[config.mk]
export PLATFORM = ihp-sg13g2
export DESIGN_NAME = memory_dump_tx_flat
export DESIGN_NICKNAME = d
export VERILOG_FILES = /design/src/rtl/memory_dump_tx_pkg.sv /design/src/rtl/memory_dump_tx_if.sv /design/src/rtl/memory_dump_tx_uart_tx_byte.sv /design/src/rtl/memory_dump_tx.sv /design/src/flat_wrapper.sv
export SDC_FILE = /design/constraint.sdc
export NUM_CORES = 1
export LEC_CHECK = 0
export BUFFER_PORTS_ARGS = -buffer_cell sg13g2_buf_2
export CORE_MARGIN = 20
export CORE_UTILIZATION = 45
export CTS_BUF_LIST = sg13g2_buf_8 sg13g2_buf_16
export CTS_CLUSTER_DIAMETER = 40
export DETAILED_ROUTE_END_ITERATION = 8
export GPL_ROUTABILITY_DRIVEN = 0
export PLACE_DENSITY = 0.67
export SYNTH_ARGS = -nofsm -noshare
export SYNTH_HDL_FRONTEND = slang
export SYNTH_HIERARCHICAL = 1
export SYNTH_SLANG_ARGS = --single-unit
[constraint.sdc]
create_clock -name CLK -period 2 [get_ports CLK]
set_input_delay 0.4 -clock CLK [delete_from_list [all_inputs] [get_ports CLK]]
set_output_delay 0.4 -clock CLK [all_outputs]
set_load 0.03 [all_outputs]
[src/rtl/memory_dump_tx_pkg.sv]
// Shared definitions for the memory dump transmitter.
// Optional feature macro: DUMP_CHECKSUM_EN (adds the trailing XOR checksum byte).
package memory_dump_tx_pkg;

    localparam int unsigned BYTES_PER_WORD          = 2;
    localparam int unsigned DEFAULT_CLOCKS_PER_BAUD = 868;

    typedef enum logic [2:0] {
        IDLE,
        LOAD,
        TX_HI,
        TX_LO,
`ifdef DUMP_CHECKSUM_EN
        TX_CK,
`endif
        FINISH
    } state_t;

endpackage

[src/rtl/memory_dump_tx_if.sv]
// Control and memory read-port bundle between the dump engine and its host side.
interface memory_dump_tx_if #(
    parameter int unsigned ADDR_W = 5,
    parameter int unsigned WORD_W = 16
);
    logic              start;
    logic              busy;
    logic              done;
    logic [ADDR_W-1:0] rd_addr;
    logic [WORD_W-1:0] rd_data;

    modport master (
        output start,
        output rd_data,
        input  busy,
        input  done,
        input  rd_addr
    );

    modport slave (
        input  start,
        input  rd_data,
        output busy,
        output done,
        output rd_addr
    );
endinterface

[src/rtl/memory_dump_tx_uart_tx_byte.sv]
// 8N1 UART byte serializer: start bit, 8 data bits LSB first, stop bit.
// o_busy drops during the final stop-bit cycle so a follow-on write lands
// exactly when the stop bit ends.
module uart_tx_byte #(
    parameter int unsigned CLOCKS_PER_BAUD = memory_dump_tx_pkg::DEFAULT_CLOCKS_PER_BAUD
) (
    input  logic       CLK,
    input  logic       RST,
    input  logic       i_wr,
    input  logic [7:0] i_data,
    output logic       o_busy,
    output logic       o_tx
);

    localparam int unsigned      CNT_W    = (CLOCKS_PER_BAUD > 1) ? $clog2(CLOCKS_PER_BAUD) : 1;
    localparam logic [CNT_W-1:0] CNT_LAST = CNT_W'(CLOCKS_PER_BAUD - 1);
    localparam logic [3:0]       BIT_STOP = 4'd9;

    logic             r_active;
    logic [CNT_W-1:0] r_cnt;
    logic [3:0]       r_bit;
    logic [7:0]       r_shift;
    logic             r_tx;

    logic w_bit_end;
    logic w_last;
    logic w_accept;

    assign w_bit_end = (r_cnt == CNT_LAST);
    assign w_last    = r_active && w_bit_end && (r_bit == BIT_STOP);
    assign o_busy    = r_active && !w_last;
    assign w_accept  = i_wr && !o_busy;
    assign o_tx      = r_tx;

    // Baud counter, bit index and shift register; line idles high.
    always_ff @(posedge CLK or posedge RST) begin
        if (RST) begin
            r_active <= 1'b0;
            r_cnt    <= '0;
            r_bit    <= '0;
            r_shift  <= '0;
            r_tx     <= 1'b1;
        end else if (w_accept) begin
            r_active <= 1'b1;
            r_cnt    <= '0;
            r_bit    <= '0;
            r_shift  <= i_data;
            r_tx     <= 1'b0;
        end else if (r_active) begin
            if (w_bit_end) begin
                r_cnt <= '0;
                if (r_bit == BIT_STOP) begin
                    r_active <= 1'b0;
                end else begin
                    // After eight shifts the register holds all ones, giving the stop bit.
                    r_bit   <= r_bit + 4'd1;
                    r_tx    <= r_shift[0];
                    r_shift <= {1'b1, r_shift[7:1]};
                end
            end else begin
                r_cnt <= r_cnt + 1'b1;
            end
        end
    end

endmodule

[src/rtl/memory_dump_tx.sv]
// Streams the whole program memory out over UART, high byte of each word first.
// Optional feature macro: DUMP_CHECKSUM_EN appends the XOR of all payload bytes.
module memory_dump_tx
    import memory_dump_tx_pkg::*;
#(
    parameter int unsigned CLOCKS_PER_BAUD = DEFAULT_CLOCKS_PER_BAUD,
    parameter int unsigned ADDR_W          = 5,
    parameter int unsigned WORD_W          = 16
) (
    input  logic                    CLK,
    input  logic                    RST,
    memory_dump_tx_if.slave         bus,
    output logic                    UART_RXD_OUT
);

    localparam int unsigned HI_TOP = BYTES_PER_WORD * 8 - 1;

    state_t            r_state;
    state_t            w_next;
    logic              r_sent;
    logic [ADDR_W-1:0] r_addr;
    logic [WORD_W-1:0] r_word;
`ifdef DUMP_CHECKSUM_EN
    logic [7:0]        r_cksum;
`endif

    logic       w_wr;
    logic [7:0] w_data;
    logic       w_tx_busy;
    logic       w_frame_done;
    logic       w_last_word;
    logic       w_busy;
    logic       w_done;

    assign w_frame_done = r_sent && !w_tx_busy;
    assign w_last_word  = (r_addr == '1);

    assign bus.rd_addr = r_addr;
    assign bus.busy    = w_busy;
    assign bus.done    = w_done;

    uart_tx_byte #(
        .CLOCKS_PER_BAUD(CLOCKS_PER_BAUD)
    ) u_tx (
        .CLK    (CLK),
        .RST    (RST),
        .i_wr   (w_wr),
        .i_data (w_data),
        .o_busy (w_tx_busy),
        .o_tx   (UART_RXD_OUT)
    );

    // State register.
    always_ff @(posedge CLK or posedge RST) begin
        if (RST) begin
            r_state <= IDLE;
        end else begin
            r_state <= w_next;
        end
    end

    // Next-state selection.
    always_comb begin
        w_next = r_state;
        case (r_state)
            IDLE:   if (bus.start) w_next = LOAD;
            LOAD:   w_next = TX_HI;
            TX_HI:  if (w_frame_done) w_next = TX_LO;
            TX_LO: begin
                if (w_frame_done) begin
                    if (!w_last_word) begin
                        w_next = LOAD;
                    end else begin
`ifdef DUMP_CHECKSUM_EN
                        w_next = TX_CK;
`else
                        w_next = FINISH;
`endif
                    end
                end
            end
`ifdef DUMP_CHECKSUM_EN
            TX_CK:  if (w_frame_done) w_next = FINISH;
`endif
            FINISH: w_next = IDLE;
            default: w_next = IDLE;
        endcase
    end

    // Serializer write strobe, byte select and status outputs.
    always_comb begin
        w_wr   = 1'b0;
        w_data = r_word[7:0];
        w_busy = 1'b0;
        w_done = 1'b0;
        case (r_state)
            LOAD: w_busy = 1'b1;
            TX_HI: begin
                w_busy = 1'b1;
                w_wr   = !r_sent;
                w_data = r_word[HI_TOP -: 8];
            end
            TX_LO: begin
                w_busy = 1'b1;
                w_wr   = !r_sent;
                w_data = r_word[7:0];
            end
`ifdef DUMP_CHECKSUM_EN
            TX_CK: begin
                w_busy = 1'b1;
                w_wr   = !r_sent;
                w_data = r_cksum;
            end
`endif
            FINISH: w_done = 1'b1;
            default: ;
        endcase
    end

    // Datapath: one-shot write flag per TX state, address walk and word capture.
    always_ff @(posedge CLK or posedge RST) begin
        if (RST) begin
            r_sent <= 1'b0;
            r_addr <= '0;
            r_word <= '0;
        end else begin
            r_sent <= (w_next == r_state) ? (r_sent | w_wr) : 1'b0;
            case (r_state)
                IDLE:   if (bus.start) r_addr <= '0;
                LOAD:   r_word <= bus.rd_data;
                TX_LO:  if (w_frame_done && !w_last_word) r_addr <= r_addr + 1'b1;
                FINISH: r_addr <= '0;
                default: ;
            endcase
        end
    end

`ifdef DUMP_CHECKSUM_EN
    // Running XOR of every payload byte handed to the serializer.
    always_ff @(posedge CLK or posedge RST) begin
        if (RST) begin
            r_cksum <= '0;
        end else if (r_state == IDLE && bus.start) begin
            r_cksum <= '0;
        end else if (w_wr && (r_state == TX_HI || r_state == TX_LO)) begin
            r_cksum <= r_cksum ^ w_data;
        end
    end
`endif

endmodule

[src/flat_wrapper.sv]
// flat-port wrapper written by rule: the top's interface ports become plain ports
module memory_dump_tx_flat import memory_dump_tx_pkg::*;
#(
    parameter int unsigned CLOCKS_PER_BAUD = DEFAULT_CLOCKS_PER_BAUD,
    parameter int unsigned ADDR_W          = 5,
    parameter int unsigned WORD_W          = 16
)
  (CLK, RST, UART_RXD_OUT, bus_start, bus_rd_data, bus_busy, bus_done, bus_rd_addr);
  memory_dump_tx_if #(.ADDR_W(ADDR_W), .WORD_W(WORD_W)) bus_i ();
  input  logic CLK;
  input  logic RST;
  output logic UART_RXD_OUT;
  input wire logic [$bits(bus_i.start)-1:0] bus_start;
  input wire logic [$bits(bus_i.rd_data)-1:0] bus_rd_data;
  output wire logic [$bits(bus_i.busy)-1:0] bus_busy;
  output wire logic [$bits(bus_i.done)-1:0] bus_done;
  output wire logic [$bits(bus_i.rd_addr)-1:0] bus_rd_addr;
  assign bus_i.start = bus_start;
  assign bus_i.rd_data = bus_rd_data;
  assign bus_busy = bus_i.busy;
  assign bus_done = bus_i.done;
  assign bus_rd_addr = bus_i.rd_addr;
  memory_dump_tx #(.CLOCKS_PER_BAUD(CLOCKS_PER_BAUD), .ADDR_W(ADDR_W), .WORD_W(WORD_W)) u_core (.CLK(CLK), .RST(RST), .bus(bus_i), .UART_RXD_OUT(UART_RXD_OUT));
endmodule
==> results of run 1 <==
==> report_power, final <==
group	internal, W	switching, W
Clock	0.000342	0.000246
Sequential	0.00130	0.00000727
Combinational	0.0000261	0.0000211
==> worst max-delay path: stages, from the launching register on <==
cell,delay [ns]
dfrbpq_1,0.22
nand3b_1,0.18
or4_1,0.27
o21ai_1,0.13
inv_1,0.05
nand2b_1,0.18
nor2_2,0.16
or2_2,0.15
mux2_1,0.16
==> cell type report <==
| class | instances | area share |
|---|---|---|
| sequential | 49 | 0.486 |
| multi-input combinational | 165 | 0.376 |
| timing repair buffer | 41 | 0.0701 |
| clock buffer | 9 | 0.0429 |
| inverter | 16 | 0.0180 |
| clock inverter | 7 | 0.00771 |
==> metrics by stage <==
stage / cells / hold WS [ns] / area (µm²) / utilization / total power [W]
2_1_floorplan: 238 / 0.272 / 4500 / - / 0.00134
3_3_place_gp: 271 / 0.286 / 4690 / 0.498 / 0.00136
3_5_place_dp: 271 / 0.289 / 4690 / 0.498 / 0.00136
4_1_cts: 287 / 0.298 / 4940 / 0.524 / 0.00195
5_1_grt: 287 / 0.312 / 4940 / 0.524 / 0.00199
6_report: 287 / 0.296 / 4940 / 0.524 / 0.00194
==> how the worst max path moves through the flow <==
stage | cells past startpoint | end | start
2_1_floorplan | 9 | u_core/bus.rd_addr[0] | u_core/u_tx/r_cnt[0]
3_3_place_gp | 8 | u_core/bus.rd_addr[0] | u_core/u_tx/r_cnt[0]
6_report | 8 | u_core/bus.rd_addr[0] | u_core/u_tx/r_cnt[0]
3_5_place_dp | 8 | u_core/bus.rd_addr[0] | u_core/u_tx/r_cnt[0]
4_1_cts | 8 | u_core/bus.rd_addr[0] | u_core/u_tx/r_cnt[0]
5_1_grt | 8 | u_core/bus.rd_addr[0] | u_core/u_tx/r_cnt[0]
==> sequential cells by signal, summed over array words and instances, names as in the netlist <==
register	cells
u_core/bus.rd_addr	5
u_core/u_tx/r_active	1
u_core/u_tx/r_bit	4
u_core/r_word	16
u_core/u_tx/r_shift	8
u_core/r_sent	1
u_core/r_state	3
u_core/u_tx/r_cnt	10
u_core/u_tx/o_tx	1
==> synthesized netlist by cell type, drive strengths merged (2+ instances only) <==
cell type and count:
or2 4, nor4 3, a22oi 10, nand4 3
inv 16, and2 11, nand2 15, nor2 20
a21oi 6, xor2 2, nor2b 7, nor3 4
nand3 7, nand3b 2, nand2b 7, buf 8
mux2 31, o21ai 20, xnor2 4, a21o 5
dfrbpq 49
==> metal layers <==
metal | part of all wire | vias up | GRT usage
Metal5 | 0.00046 | - | 0
Metal3 | 0.46 | 25 | 0.0776
Metal2 | 0.53 | 753 | 0.120
Metal4 | 0.012 | 2 | 0
Metal1 | - | 954 | -
==> cells by family after synthesis <==
kind of cell | Yosys count | synth area share
DFF | 49 | 0.533
muxes | 31 | 0.125
AOI/OAI and AO/OA | 42 | 0.0938
buffers and inverters | 24 | 0.0540
and+or+nand+nor | 86 | 0.175
xor gates and xnor gates | 6 | 0.0193
==> impl_metrics.ini, run 1 <==
[flow_run]
max-cap-violations = 0

[detailed_routing]
routed-wl-metal3_mm = 3.01
drt-initial-drc-count = 80
postRouteWirelength_mm = 6.58
vias = 1734
wl_metal2_mm = 3.49
drc = 0
wl_per_cell_um = 22.9
ant_nets = 0
firstDrtPassIters = 4
routed_via_density = 6.04
metal4WireLength_um = 80

[cts]
clockBufferDepth = 2
htreeDepth = 3
cts_resized = 0
cts_sinks = 49
cts-root-buf = buf_8
clock_latency_ns = 0.18
hold_buffers = 0
cts_setup_buffers = 0
path_clk_slew_ns = 0.03
cts_tree = done
cts_buffers = 9

[critical_path]
crit_required_ns = 2.06
crit_fanout = 6
rr_startpoint = u_core/u_tx/r_cnt[0]
critPathCaptureType = flop
cp-start-kind = flop
ff2ff_setup_slack_ns = 0.37
rr_worst_depth = 8
worst_r2r_endpoint = u_core/bus.rd_addr[0]
path_class = reg2reg
arrival_ns = 1.69

[synth]
syn_area_mm2 = 0.00450
syn_area_per_cell_um2 = 18.9
yosys_register_bits = 49
synth_top_cell_by_area = dfrbpq_1
synth.net_count = 257
synth_ff_type = dfrbpq_1
synth_cell_types = 37
synthTopCellsByArea = dfrbpq_1 53%, mux2_1 12%, o21ai_1 4.0%
yosysSeqAreaShare = 0.533
synthCells = 238
ys_warn_count = 5
synth_top_area_frac = 0.533

[timing]
fin_setup_tns_ns = 0
finalWorstSetupSlack_ns = 0.374
period_share = 0.813
setup_viol = 0
tightest_slew_ns = 0.251
hold_viol = 0
rsz0062_at_grt = no
drv_fanout = 0
fmax_mhz = 615
min_period_ns = 1.63
maxSlewHeadroom = 0.900
finalClockSkew_ns = 0.00482
slew_violations = 0

[global_routing]
antenna_found_initial = 0
grt_use_total = 0.0480
grt_remaining_overflow = 0
grt_pass1_vias = 1764
grt_max_degree = 9
grt_pass1_wl_mm = 10.5

[floorplanning]
pin_count = 27
die_y_um = 140
die_w_um = 140
initial_core_util = 0.477
core-area_mm2 = 0.00943
taps = 0
rows = 25
die_area_mm2 = 0.0196

[hold_path]
hp-start = u_core/u_tx/r_shift[2]
hold_class = reg2reg
hold_depth = 2
min_to = u_core/u_tx/r_shift[2]

[placed_design]
pre_cts_slack_ns = 0.378
port-buffer-count = 26
hpwl_mm = 5.03

[finish]
final_layout_size_suffix_gt1_frac = 0.157
seqCellArea_mm2 = 0.00240
final_cell_mix = 49 x dfrbpq_1, 31 x mux2_1, 27 x buf_2
num-fill-cells = 532
final_common_cell = dfrbpq_1
synthToLayoutAreaGrowth_pct = 9.83
multi_input_area_mm2 = 0.00186
n_antenna_cell = 0
layout.nets = 301

[outcome]
status = finished, final reports clean

[power_and_ir_drop]
power_leakage_nw = 306
p_per_area_mw_per_mm2 = 392
peakVddDrop_mv = 9.47
Power figures use the tool's default switching activity.
==> inputs of run 2 (changes only) <==
--- a/config.mk
+++ b/config.mk
@@ -12,7 +12,7 @@
 export CTS_CLUSTER_DIAMETER = 40
 export DETAILED_ROUTE_END_ITERATION = 8
 export GPL_ROUTABILITY_DRIVEN = 0
-export PLACE_DENSITY = 0.67
+export PLACE_DENSITY = 0.7
 export SYNTH_ARGS = -nofsm -noshare
 export SYNTH_HDL_FRONTEND = slang
 export SYNTH_HIERARCHICAL = 1
==> constraint.sdc (replaced) <==
create_clock -name CLK -period 1.4 [get_ports CLK]
set_input_delay 0.28 -clock CLK [delete_from_list [all_inputs] [get_ports CLK]]
set_output_delay 0.28 -clock CLK [all_outputs]
set_load 0.03 [all_outputs]
==> run 2 against run 1 <==
  * Wire length grew 3.8%
  * First-iteration DRC count up 46%
  * Maximum frequency is 21% higher
  * Via count up 7.7%
  * Sequential power up 43%
  * Register-to-register slack got worse by 0.31 ns
  * Critical path depth unchanged
  * Hold slack got worse by 0.0041 ns
  * Power up 43%
  * Sequential share of layout area shrank 2.3 points
  * Clock skew down 0.0022 ns
  * Clock power up 42%
  * Highest routed layer is now Metal4
==> impl_metrics.ini, run 2 (synthesis gave the netlist of run 1 again) <==
[global_routing]
grt_use_total = 0.0496
grt.busiest_layer = Metal2
grt_pass1_wl_mm = 11.0
grt_pass1_vias = 1883
grt_max_degree = 9
grt_remaining_overflow = 0
grtUsagemetal4 = 0
grtUsagemetal3 = 0.0815
antenna_found_initial = 0
grtUsagemetal2 = 0.122

[floorplanning]
core-area_mm2 = 0.00943
initial_core_util = 0.477
pin_count = 27
rows = 25
die_y_um = 140
die_area_mm2 = 0.0196
die_w_um = 140
taps = 0

[detailed_routing]
firstDrtPassIters = 4
drc = 0
vias = 1867
wl_metal2_mm = 3.69
drt-initial-drc-count = 117
ant_nets = 0
metal4WireLength_um = 92
routed-wl-metal3_mm = 3.05
routed_via_density = 5.95
postRouteWirelength_mm = 6.84
wl_per_cell_um = 21.8

[finish]
seqCellArea_mm2 = 0.00241
fin_cells = 314
largest_reg_flops = 16
n_antenna_cell = 0
final_common_cell = dfrbpq_1
final_layout_size_suffix_gt1_frac = 0.175
multi_input_area_mm2 = 0.00186
final_cell_mix = 45 x dfrbpq_1, 37 x buf_1, 31 x mux2_1
finalCoreUtilization = 0.552
top_regs = u_core/r_word x16, u_core/u_tx/r_cnt x10, u_core/u_tx/r_shift x8
num-fill-cells = 509
synthToLayoutAreaGrowth_pct = 15.6
top_register = u_core/r_word
layout.nets = 328

[critical_path]
ff2ff_setup_slack_ns = 0.06
path_class = reg2reg
rr_startpoint = u_core/u_tx/r_cnt[2]
crit_required_ns = 1.46
cp-start-kind = flop
crit_fanout = 4
worst_r2r_endpoint = u_core/bus.rd_addr[0]
rr_worst_depth = 8
critPathCaptureType = flop
arrival_ns = 1.40

[cts]
clock_latency_ns = 0.17
clockBufferDepth = 2
cts-root-buf = buf_8
hold_buffers = 0
cts_sinks = 49
path_clk_slew_ns = 0.03
cts_buffers = 9
cts_tree = done
htreeDepth = 3

[timing]
tightest_slew_ns = 0.352
maxSlewHeadroom = 0.859
finalClockSkew_ns = 0.00263
rsz0062_at_grt = yes
drv_fanout = 0
period_share = 0.956
hold_viol = 0
setup_viol = 0
slew_violations = 0
fmax_mhz = 747
min_period_ns = 1.34

[outcome]
status = finished, final reports clean

[hold_path]
min_to = u_core/r_word[11]
hp-start = bus_rd_data[11]
hold_depth = 2
hold_class = in2reg

[placed_design]
place_inst = 286
port-buffer-count = 26
hpwl_mm = 5.07

[power_and_ir_drop]
power_leakage_nw = 298
peakVddDrop_mv = 10.8
power_w = 0.00277
p_per_area_mw_per_mm2 = 533

[flow_run]
max-cap-violations = 0
-- run 2: changes by cell type in the layout (fill, tap and decap cells not counted) --
cell      before  now
buf_8          9   12
buf_1         14   37
nand2b_1       7    6
inv_1         22   21
inv_2          1    2
nand2b_2       0    1
buf_2         27   28
dfrbpq_1      49   45
dfrbpq_2       0    4
-- run 2: critical path, stage by stage (launching register included) --
cell and delay [ns]:
dfrbpq_2 0.18, nand3b_1 0.15, or4_1 0.24, o21ai_1 0.14, inv_2 0.04, nand2b_2 0.11
nor2_2 0.07, or2_2 0.13, mux2_1 0.16
-- run 2: cell type report --
type                       instances  area share
timing repair buffer              68       0.114
multi-input combinational        165       0.358
sequential                        49       0.463
clock inverter                     7     0.00732
inverter                          16      0.0174
clock buffer                       9      0.0408
-- run 2: worst max path at each step --
| stage | start | endpoint | slack (ns) | cells past startpoint |
|---|---|---|---|---|
| 2_1_floorplan | u_core/u_tx/r_cnt[0] | u_core/bus.rd_addr[0] | -0.07 | 9 |
| 3_3_place_gp | u_core/u_tx/r_cnt[1] | u_core/u_tx/o_tx | 0.06 | 7 |
| 3_5_place_dp | u_core/u_tx/r_cnt[9] | u_core/u_tx/o_tx | -0.005 | 7 |
| 4_1_cts | u_core/u_tx/r_cnt[1] | u_core/u_tx/o_tx | 0.003 | 7 |
| 5_1_grt | u_core/u_tx/r_cnt[9] | u_core/bus.rd_addr[0] | -0.03 | 8 |
| 6_report | u_core/u_tx/r_cnt[2] | u_core/bus.rd_addr[0] | 0.06 | 8 |
-- run 2: through the flow --
stage	setup TNS [ns]	hold WS, ns	area, µm²	worst slack [ns]
after floorplan	-0.0753	0.272	4510	-0.0724
after global placement	0	0.285	4830	0.0557
after detailed placement	-0.00648	0.287	4830	-0.00469
after CTS	0	0.279	5090	0.00259
after global routing	-0.0554	0.277	5210	-0.0270
final	0	0.292	5210	0.0620
-- run 2: timing repair --
item	4_1_cts	5_1_grt
gates cloned	0	0
endpoints found under the setup margin	3	21
pin swaps	1	4
gates resized for setup	1	7
setup buffers	1	11
-- run 2: report_power, final --
group          switching [W]  internal (W)  total [W]
Clock               0.000349      0.000488   0.000837
Combinational      0.0000312     0.0000374  0.0000686
Sequential         0.0000105       0.00186    0.00187
-- run 2: layer usage --
layer	vias up	part of all wire
Metal2	831	0.54
Metal5	-	0
Metal1	1013	-
Metal3	23	0.45
Metal4	0	0.013
